--- config.mk ---
export PLATFORM = asap7
export DESIGN_NAME = debounce_bank
export DESIGN_NICKNAME = d
export VERILOG_FILES = /design/src/rtl/ice_pkg.sv /design/src/rtl/debounce_ch.sv /design/src/rtl/debounce_bank.sv
export SDC_FILE = /design/constraint.sdc
export NUM_CORES = 1
export LEC_CHECK = 0
export BUFFER_PORTS_ARGS = -buffer_cell BUFx3_ASAP7_75t_R
export CAP_MARGIN = 10
export CORE_UTILIZATION = 55
export CORNER = TC
export CTS_CLUSTER_SIZE = 20
export DETAILED_ROUTE_END_ITERATION = 6
export GPL_TIMING_DRIVEN = 0
export PLACE_DENSITY_LB_ADDON = 0.1
export SETUP_SLACK_MARGIN = 30.0
export SLEW_MARGIN = 20
export SYNTH_ARGS = -nofsm -noshare
export SYNTH_HDL_FRONTEND = slang
export SYNTH_SLANG_ARGS = --single-unit
--- constraint.sdc ---
# times in ps, capacitances in fF
create_clock -name clk -period 595 [get_ports clk]
set_input_delay 29.75 -clock clk [delete_from_list [all_inputs] [get_ports clk]]
set_output_delay 29.75 -clock clk [all_outputs]
set_load 2 [all_outputs]
--- src/rtl/ice_pkg.sv ---
// ---------------------------------------------------------------------------
// ice_pkg
// Shared constants and helpers for the ICE board-level logic.
//   SYS_CLK_HZ     : system clock frequency in Hz
//   CYCLES_PER_MS  : system clock cycles in one millisecond (default timebase)
//   ch_state_e     : per-channel debounce state (input agrees / disagrees)
//   cnt_width()    : bits needed to hold values 0..max_val, never less than 1
// ---------------------------------------------------------------------------
package ice_pkg;

    localparam int SYS_CLK_HZ    = 20_000_000;
    localparam int CYCLES_PER_MS = SYS_CLK_HZ / 1000;

    typedef enum logic {
        CH_STABLE  = 1'b0,
        CH_PENDING = 1'b1
    } ch_state_e;

    // Equivalent to $clog2(max_val + 1) with a floor of one bit, so counters
    // whose limit is 0 or 1 still get a legal one-bit register.
    function automatic int cnt_width(input int max_val);
        int w;
        w = 1;
        while ((w < 31) && ((1 << w) <= max_val)) begin
            w = w + 1;
        end
        return w;
    endfunction

endpackage

--- src/rtl/debounce_ch.sv ---
// ---------------------------------------------------------------------------
// debounce_ch
// One debounce channel: two-flop synchroniser, debounce counter, long-press
// hold counter and registered edge pulses. Timing is measured in ms ticks
// supplied by the parent.
// Ports:
//   clk         in   system clock
//   reset       in   synchronous active-high reset
//   ms_tick     in   one-cycle pulse per millisecond (shared timebase)
//   din         in   raw asynchronous input (before optional inversion)
//   db_out      out  debounced level
//   rise        out  one-cycle pulse in the first cycle db_out reads 1
//   fall        out  one-cycle pulse in the first cycle db_out reads 0
//   long_press  out  one-cycle pulse once db_out has been high LONG_MS ticks
// ---------------------------------------------------------------------------
module debounce_ch
    import ice_pkg::*;
#(
    parameter int   DB_MS   = 5,
    parameter int   LONG_MS = 1000,
    parameter logic INVERT  = 1'b0
) (
    input  logic clk,
    input  logic reset,
    input  logic ms_tick,
    input  logic din,
    output logic db_out,
    output logic rise,
    output logic fall,
    output logic long_press
);

    localparam int DB_W   = cnt_width(DB_MS);
    localparam int HOLD_W = cnt_width(LONG_MS);

    localparam logic [DB_W-1:0]   DB_LAST  = DB_W'(DB_MS - 1);
    localparam logic [HOLD_W-1:0] HOLD_MAX = HOLD_W'(LONG_MS);
    localparam logic              LONG_EN  = (LONG_MS != 0);

    logic              sync1_q, sync1_d;
    logic              sync_q, sync_d;
    logic [DB_W-1:0]   db_cnt_q, db_cnt_d;
    logic              db_out_q, db_out_d;
    logic [HOLD_W-1:0] hold_cnt_q, hold_cnt_d;
    logic              rise_q, rise_d;
    logic              fall_q, fall_d;
    logic              long_q, long_d;
    ch_state_e         state;

    always_comb begin
        sync1_d    = din ^ INVERT;
        sync_d     = sync1_q;
        db_out_d   = db_out_q;
        db_cnt_d   = '0;
        hold_cnt_d = '0;
        long_d     = 1'b0;

        state = (sync_q != db_out_q) ? CH_PENDING : CH_STABLE;

        // Any cycle in which the synchronised input agrees with the output
        // clears the count, so a bounce restarts the full DB_MS window even
        // if a tick lands in that same cycle.
        unique case (state)
            CH_STABLE: begin
                db_cnt_d = '0;
            end
            CH_PENDING: begin
                db_cnt_d = db_cnt_q;
                if (ms_tick) begin
                    if (db_cnt_q == DB_LAST) begin
                        db_out_d = ~db_out_q;
                        db_cnt_d = '0;
                    end else begin
                        db_cnt_d = db_cnt_q + DB_W'(1);
                    end
                end
            end
        endcase

        // Saturating at HOLD_MAX means the equality below is seen only on
        // the one tick that reaches the limit: one pulse per press.
        if (db_out_q) begin
            hold_cnt_d = hold_cnt_q;
            if (ms_tick && (hold_cnt_q != HOLD_MAX)) begin
                hold_cnt_d = hold_cnt_q + HOLD_W'(1);
                long_d     = LONG_EN && (hold_cnt_d == HOLD_MAX);
            end
        end

        // Edge pulses are registered alongside db_out so they appear in the
        // same cycle the new level first shows on the output.
        rise_d = db_out_d & ~db_out_q;
        fall_d = ~db_out_d & db_out_q;
    end

    always_ff @(posedge clk) begin
        if (reset) begin
            sync1_q    <= 1'b0;
            sync_q     <= 1'b0;
            db_cnt_q   <= '0;
            db_out_q   <= 1'b0;
            hold_cnt_q <= '0;
            rise_q     <= 1'b0;
            fall_q     <= 1'b0;
            long_q     <= 1'b0;
        end else begin
            sync1_q    <= sync1_d;
            sync_q     <= sync_d;
            db_cnt_q   <= db_cnt_d;
            db_out_q   <= db_out_d;
            hold_cnt_q <= hold_cnt_d;
            rise_q     <= rise_d;
            fall_q     <= fall_d;
            long_q     <= long_d;
        end
    end

    assign db_out     = db_out_q;
    assign rise       = rise_q;
    assign fall       = fall_q;
    assign long_press = long_q;

endmodule

--- src/rtl/debounce_bank.sv ---
// ---------------------------------------------------------------------------
// debounce_bank
// Debounces NUM_CH raw board inputs against one shared millisecond timebase
// and reports per-channel level, rise/fall pulses and a long-press pulse.
// Ports:
//   clk         in   system clock
//   reset       in   synchronous active-high reset
//   db_in       in   [NUM_CH] raw asynchronous inputs
//   db_out      out  [NUM_CH] debounced levels (after active-low inversion)
//   rise        out  [NUM_CH] one-cycle pulse on db_out 0->1
//   fall        out  [NUM_CH] one-cycle pulse on db_out 1->0
//   long_press  out  [NUM_CH] one-cycle pulse after LONG_MS ms held high
//   ms_tick     out  one-cycle pulse every TICK_DIV cycles, for other blocks
// ---------------------------------------------------------------------------
module debounce_bank
    import ice_pkg::*;
#(
    parameter int          NUM_CH      = 4,
    parameter int          TICK_DIV    = CYCLES_PER_MS,
    parameter int          DB_MS       = 5,
    parameter int          LONG_MS     = 1000,
    parameter logic [31:0] INVERT_MASK = '0
) (
    input  logic              clk,
    input  logic              reset,
    input  logic [NUM_CH-1:0] db_in,
    output logic [NUM_CH-1:0] db_out,
    output logic [NUM_CH-1:0] rise,
    output logic [NUM_CH-1:0] fall,
    output logic [NUM_CH-1:0] long_press,
    output logic              ms_tick
);

    localparam int               PRE_W    = cnt_width(TICK_DIV - 1);
    localparam logic [PRE_W-1:0] PRE_LAST = PRE_W'(TICK_DIV - 1);

    if (TICK_DIV < 2) begin : g_bad_tick_div
        $error("debounce_bank: TICK_DIV must be at least 2");
    end
    if (DB_MS < 1) begin : g_bad_db_ms
        $error("debounce_bank: DB_MS must be at least 1");
    end
    if ((NUM_CH < 1) || (NUM_CH > 32)) begin : g_bad_num_ch
        $error("debounce_bank: NUM_CH must be within 1..32");
    end

    logic [PRE_W-1:0] pre_q, pre_d;

    // Free-running prescaler; it starts at 0 out of reset so the first tick
    // arrives TICK_DIV cycles later.
    always_comb begin
        pre_d = pre_q + PRE_W'(1);
        if (pre_q == PRE_LAST) begin
            pre_d = '0;
        end
    end

    always_ff @(posedge clk) begin
        if (reset) begin
            pre_q <= '0;
        end else begin
            pre_q <= pre_d;
        end
    end

    assign ms_tick = (pre_q == PRE_LAST);

    for (genvar i = 0; i < NUM_CH; i++) begin : g_ch
        debounce_ch #(
            .DB_MS   (DB_MS),
            .LONG_MS (LONG_MS),
            .INVERT  (INVERT_MASK[i])
        ) u_ch (
            .clk        (clk),
            .reset      (reset),
            .ms_tick    (ms_tick),
            .din        (db_in[i]),
            .db_out     (db_out[i]),
            .rise       (rise[i]),
            .fall       (fall[i]),
            .long_press (long_press[i])
        );
    end

endmodule

==> run summary, run 1 <==
Initial DRC Count = 66
Max Cap Viol = 0
CTS root buf = BUFx4
Mapped Area = 67.2 µm²
die width = 13.1 µm
Avg Synthesized Cell Area = 0.128 µm²
Layout area overhead = 10.5%
most frequent cell after synthesis = DFFHQNx1
Top FF cell, synth = DFFHQNx1
FMAX = 2490 MHz
number of global-route vias before repair = 4339
CP Launch Point = pre_q[0]
Setup violations, final = 0
critical path endpoint = ms_tick
RePlAce Congestion = 0.559
RR Endpoint = g_ch[3].u_ch.rise
Synth cell types = 35
clock skew = 4.49 ps
first-pass GRT wire length = 1.93 mm
Post-CTS Setup Inserts = 0
share of Yosys cell area claimed by the top area cell type = 39.5%
H-tree depth = 3
Worst setup EP type = output port
Die H = 13.1 µm
Final Hold Vio Count = 0
Reg2Reg Depth = 6
P_sw = 0.0000651 W
worst-path cell chain = OR4x1 -> OR5x1 -> OR2x6 -> INVx4 -> BUFx12f -> BUFx3
sequential power share = 57.7%
Reg clk slew, reported paths = 27 ps
clk buf depth = 2
sink count of the clock tree = 91
drt drc = 0
RR Startpoint = pre_q[0]
worst slew pin tran = 87.2 ps
num rows = 40
Worst path slowest cell = DFFHQNx1
DRT antenna net count = 0
Clock Latency Late Sink = 67 ps
Synth Instances = 524
Die Footprint = 170 µm²
diodes inserted = 0
startpoint types = register
Initial Util = 56.5%
ranking of synthesized cells by area = DFFHQNx1 39%, AND3x1 6.9%, INVx1 5.1%
RSZ-0062 raised after global routing = no
clock power share = 40.2%
Mapped Nets = 530
Via density = 7.04
Synthesis Warnings = 1
fin cells = 651
share of cells above drive strength 1 = 31.0%
gr ovfl total = 0
CP peak stage delay = 74 ps
Port Buffer Count = 22
pin count of the biggest net entering global routing = 15
placed cells = 626
wire per inst = 1.79 µm
Core Area = 119 µm²
Tot Pwr = 0.000315 W
maximum vdd drop = 0.00358 V
Min-Delay Path Class = input port to register
CTS tree = done
drt total wl = 1.16 mm
1st-pass router iterations = 3
vias = 4581
Gate power share = 2.0%
Crit Path Class = register to output port
area leader, netlist = DFFHQNx1
Num CTS Buffers = 9
Pint = 0.000250 W
r2r setup slk = 251 ps
Rel. slew slack = 72.8%
# fillers = 641
post-DP HPWL = 838 µm
Pwr Density = 4250 mW/mm²
Crit path arrival time = 372 ps
Ports = 23
commonest cells in the netlist = 91 x DFFHQNx1, 78 x INVx1, 53 x AND3x1, 30 x AND2x2, 28 x OR3x1
Net Sw Frac = 20.6%
ys async rst share = 0%
Max Slew Vio Count = 0
outcome = complete, no violations
Max Fanout on Critical Path = 10
register bit count reported by yosys = 91
Total GRT Usage = 8.74%
nets = 572
Lkg Pwr = 70.4 nW
final setup TNS = 0 ps
fin crit share = 67.5%
WP data required = 565 ps
post-synthesis sequential area ratio = 39.5%
Period minus WS final = 402 ps
-- power groups by stage --
stage               clock (W)  sequential (W)  combinational (W)
floorplan                   0        0.000190         0.00000403
detailed placement          0        0.000190         0.00000538
global route         0.000133        0.000182         0.00000670
global placement            0        0.000190         0.00000534
CTS                  0.000128        0.000182         0.00000638
finish               0.000127        0.000182         0.00000641
-- per-stage QoR --
step / utilization (%) / hold WS [ps] / cell area, µm² / setup slack, ps
detailed placement: 60.1 / 49.2 / 71.5 / 251
global route: 62.4 / 4.73 / 74.3 / 180
global placement: 60.1 / 49.1 / 71.5 / 252
CTS: 62.4 / 4.10 / 74.3 / 193
finish: 62.4 / 5.51 / 74.3 / 193
floorplan: - / 35.8 / 67.2 / 278
-- worst min path at each step --
stage,from,to,depth (start not counted),slack (ps)
after floorplan,db_in[0],g_ch[0].u_ch.sync1_q,1,36
after global placement,g_ch[3].u_ch.sync1_q,g_ch[3].u_ch.sync_q,1,49
after detailed placement,g_ch[3].u_ch.sync1_q,g_ch[3].u_ch.sync_q,1,49
after CTS,reset,g_ch[2].u_ch.hold_cnt_q[4],4,4
after global routing,reset,g_ch[2].u_ch.hold_cnt_q[4],4,5
final,reset,g_ch[2].u_ch.hold_cnt_q[4],4,6
-- routing by layer --
metal | part of all wire [%] | wire length (µm) | up-vias | global-route usage [%]
M2 | 40 | 463 | 2470 | 19.0
M5 | 1.8 | 21 | 0 | 1.84
M1 | - | - | 1897 | -
M7 | 0 | 0 | - | 0
M4 | 7.2 | 84 | 23 | 3.33
M6 | 0 | 0 | 0 | 0
M3 | 51 | 594 | 191 | 18.3
-- state kept, by name (all words and copies together), names as in the netlist --
signal and flops:
g_ch.u_ch.hold_cnt_q 40, pre_q 15, g_ch.u_ch.db_cnt_q 12, g_ch.u_ch.db_out 4, g_ch.u_ch.fall 4, g_ch.u_ch.long_press 4, g_ch.u_ch.rise 4, g_ch.u_ch.sync1_q 4
g_ch.u_ch.sync_q 4
-- critical path: cells and delay by family, from the launching register on --
kind | cells | cell delay, ps
and+or+nand+nor | 3 | 165
buffers and inverters | 3 | 61
DFF | 1 | 74
-- what timing repair did --
| action | 4_1_cts | 5_1_grt |
|---|---|---|
| resized for setup | 0 | 0 |
| hold buffers | 9 | 0 |
| hold endpoints to repair | 5 | 0 |
-- cell type report --
type	instances	area [µm²]	share of cell area, %
sequential	91	26.5	35.7
clock buffer	15	2.06	2.77
timing repair buffer	31	2.58	3.48
inverter	79	3.50	4.71
buffer	30	2.46	3.32
tap	80	2.33	3.14
clock inverter	1	0.0729	0.0982
multi-input combinational	324	34.7	46.8
-- placed cells by master (no fill, tap or decap), types with 2 or more instances in the layout --
master     n
AND2x2    30
AND3x1    53
AND4x1    13
AND5x1    15
AO211x2    2
AO21x1    19
AO31x2     9
AOI211x1   3
AOI21x1    2
BUFx10     5
BUFx2     36
BUFx3     23
BUFx4      9
DFFHQNx1  91
INVx1     78
NAND2x1   17
NAND3x1    2
NOR2x1    21
OA211x2   10
OA21x2    14
OA31x2     2
OAI21x1   12
OR2x2     11
OR3x1     28
OR4x1     18
OR5x1     18
XNOR2x2   12
XOR2x2     7
-- cell families after synthesis --
family | after synthesis | share of synthesized area (%)
simple gates | 229 | 32.5
buf+inv | 109 | 8.87
flops | 91 | 39.5
compound gates | 75 | 14.4
xor+xnor | 20 | 4.79
Power figures use the tool's default switching activity.
==> run 2, diff against run 1 <==
Settings changed: ABC_AREA set to 1.
Clock period 595 ps to 380 ps, I/O delays scaled along.
==> run summary, run 2 <==
Die Footprint = 195 µm²
Synth Instances = 650
wire per inst = 1.51 µm
post-synthesis sequential area ratio = 33.6%
sequential power share = 58.3%
clock skew = 4.34 ps
drt drc = 0
H-tree depth = 3
share of Yosys cell area claimed by the top area cell type = 33.6%
RR Endpoint = g_ch[2].u_ch.hold_cnt_q[5]
Lkg Pwr = 77.7 nW
Clock Latency Late Sink = 66 ps
Hold Path Sink = g_ch[2].u_ch.fall
die width = 14.0 µm
Hold Startpoint = reset
gr ovfl total = 0
RSZ-0062 raised after global routing = no
max reg flops = 40
ys async rst share = 0%
first-pass GRT wire length = 1.99 mm
area leader, netlist = DFFHQNx1
Gate power share = 2.9%
Synthesis Warnings = 1
Via density = 6.27
M3 routed WL = 599 µm
Mapped Area = 79.0 µm²
Pwr Density = 5670 mW/mm²
most frequent cells in the layout = 99 x NAND2x1, 91 x DFFHQNx1, 89 x INVx1, 73 x NOR2x1, 57 x AOI21x1
Worst setup EP type = output port
Pint = 0.000384 W
startpoint types = register
M4 routed WL = 52 µm
drt total wl = 1.19 mm
r2r setup slk = 92 ps
Setup violations, final = 0
final setup TNS = 0 ps
wl on M2 = 508 µm
post-CTS resize count = 0
P_sw = 0.000105 W
Core Area = 142 µm²
Max Cap Viol = 0
RR Startpoint = pre_q[0]
Synth cell types = 31
outcome = complete, no violations
Rel. slew slack = 58.3%
Reg clk slew, reported paths = 26 ps
commonest cells in the netlist = 99 x NAND2x1, 91 x DFFHQNx1, 89 x INVx1, 73 x NOR2x1, 57 x AOI21x1
Initial Util = 55.7%
Mapped Nets = 656
clock power share = 38.9%
Final Hold Vio Count = 0
RePlAce Congestion = 0.545
1st-pass router iterations = 3
Layout area overhead = 9.33%
CTS root buf = BUFx4
Largest Register = g_ch.u_ch.hold_cnt_q
num rows = 44
WP data required = 361 ps
CTS tree = done
Total GRT Usage = 7.77%
Post-CTS Setup Inserts = 0
nets = 701
pin count of the biggest net entering global routing = 15
clk buf depth = 2
register bit count reported by yosys = 91
FMAX = 3230 MHz
vias = 4942
Period minus WS final = 310 ps
ranking of synthesized cells by area = DFFHQNx1 34%, NAND2x1 11%, AOI21x1 8.4%
Port Buffer Count = 21
hold buffers post-CTS = 9
share of cells above drive strength 1 = 24.1%
Initial DRC Count = 87
number of global-route vias before repair = 4644
most frequent cell after synthesis = NAND2x1
Min-Delay Path Class = input port to register
Max Fanout on Critical Path = 10
worst slew pin tran = 134 ps
post-DP HPWL = 883 µm
Die H = 14.0 µm
diodes inserted = 0
Crit path arrival time = 291 ps
maximum vdd drop = 0.00193 V
DRT antenna net count = 0
fin crit share = 81.6%
Reg2Reg Depth = 8
Tot Pwr = 0.000489 W
Net Sw Frac = 21.6%
largest registers = g_ch.u_ch.hold_cnt_q: 40 flops, pre_q: 15 flops, g_ch.u_ch.db_cnt_q: 12 flops
Ports = 23
sink count of the clock tree = 91
Avg Synthesized Cell Area = 0.121 µm²
hold path cells = 4
most common cell after layout, fill and taps aside = NAND2x1
Num CTS Buffers = 9
Max Slew Vio Count = 0
Top FF cell, synth = DFFHQNx1
Crit Path Class = register to output port
==> run 2: changes by cell type in the layout (fill, tap and decap cells not counted), moves of 9 or more <==
| cell | before | now |
|---|---|---|
| NOR3x1 | 1 | 11 |
| OR4x1 | 18 | 2 |
| OA211x2 | 10 | 0 |
| NAND2x1 | 17 | 99 |
| OR3x1 | 28 | 17 |
| AND5x1 | 15 | 0 |
| AOI21x1 | 2 | 57 |
| NOR2x1 | 21 | 73 |
| NAND3x1 | 2 | 13 |
| AND3x1 | 53 | 29 |
| AO31x2 | 9 | 0 |
| OR5x1 | 18 | 0 |
| XOR2x2 | 7 | 29 |
| INVx1 | 78 | 89 |
==> run 2: area by class of cell <==
cell class	count	area, µm²
multi-input combinational	435	45.5
inverter	93	4.14
fill	759	55.5
buffer	31	2.73
timing repair buffer	34	2.78
tap	88	2.57
sequential	91	26.5
clock inverter	2	0.146
clock buffer	14	1.87
==> run 2: how the worst max path moves through the flow <==
| stage | to | slack [ps] | depth (start not counted) | startpoint |
|---|---|---|---|---|
| 2_1_floorplan | g_ch[1].u_ch.hold_cnt_q[0] | 113 | 8 | pre_q[0] |
| 3_3_place_gp | g_ch[1].u_ch.hold_cnt_q[0] | 93 | 8 | pre_q[0] |
| 3_5_place_dp | g_ch[1].u_ch.hold_cnt_q[0] | 90 | 8 | pre_q[0] |
| 4_1_cts | ms_tick | 65 | 6 | pre_q[11] |
| 5_1_grt | ms_tick | 55 | 6 | pre_q[11] |
| 6_report | ms_tick | 70 | 6 | pre_q[11] |
==> run 2: critical path, cell delays in order (launching register included) <==
cell and delay, ps:
DFFHQNx1 72, NOR2x2 24, AND2x2 27, NAND3x1 14, NOR2x1 20, BUFx2 38, BUFx3 28
==> run 2: power groups by stage <==
stage	combinational (W)	sequential [W]	clock, W
finish	0.0000142	0.000285	0.000190
global route	0.0000149	0.000285	0.000203
CTS	0.0000135	0.000285	0.000194
detailed placement	0.0000120	0.000297	0
global placement	0.0000119	0.000297	0
floorplan	0.00000992	0.000297	0
==> run 2: per-layer routing <==
metal	up-vias	part of all wire, %	track usage (%)
M7	-	0	0
M6	0	0	0
M5	0	2.1	2.50
M4	24	4.4	1.86
M3	133	51	15.8
M2	2670	43	17.5
M1	2115	-	-
==> run 2: logic make-up (layout without fill, tap and decap cells) <==
kind of cell	after synthesis	after routing	synth area share [%]
AND/OR/NAND/NOR	290	290	35.2
buffers and inverters	124	174	8.70
AO/OA/AOI/OAI	109	109	15.2
flip-flops	91	91	33.6
XOR/XNOR	36	36	7.33
==> run 2: through the flow <==
step | cells | worst slack [ps] | util, % | hold slack [ps] | cell area, µm²
after global routing | 788 | 55.3 | 60.9 | 7.00 | 86.3
after floorplan | 650 | 113 | - | 26.0 | 79.0
after detailed placement | 759 | 90.1 | 58.8 | 42.1 | 83.4
final | 788 | 70.1 | 60.9 | 6.69 | 86.3
after CTS | 784 | 65.5 | 60.7 | 0.605 | 86.0
after global placement | 759 | 92.7 | 58.8 | 42.2 | 83.4
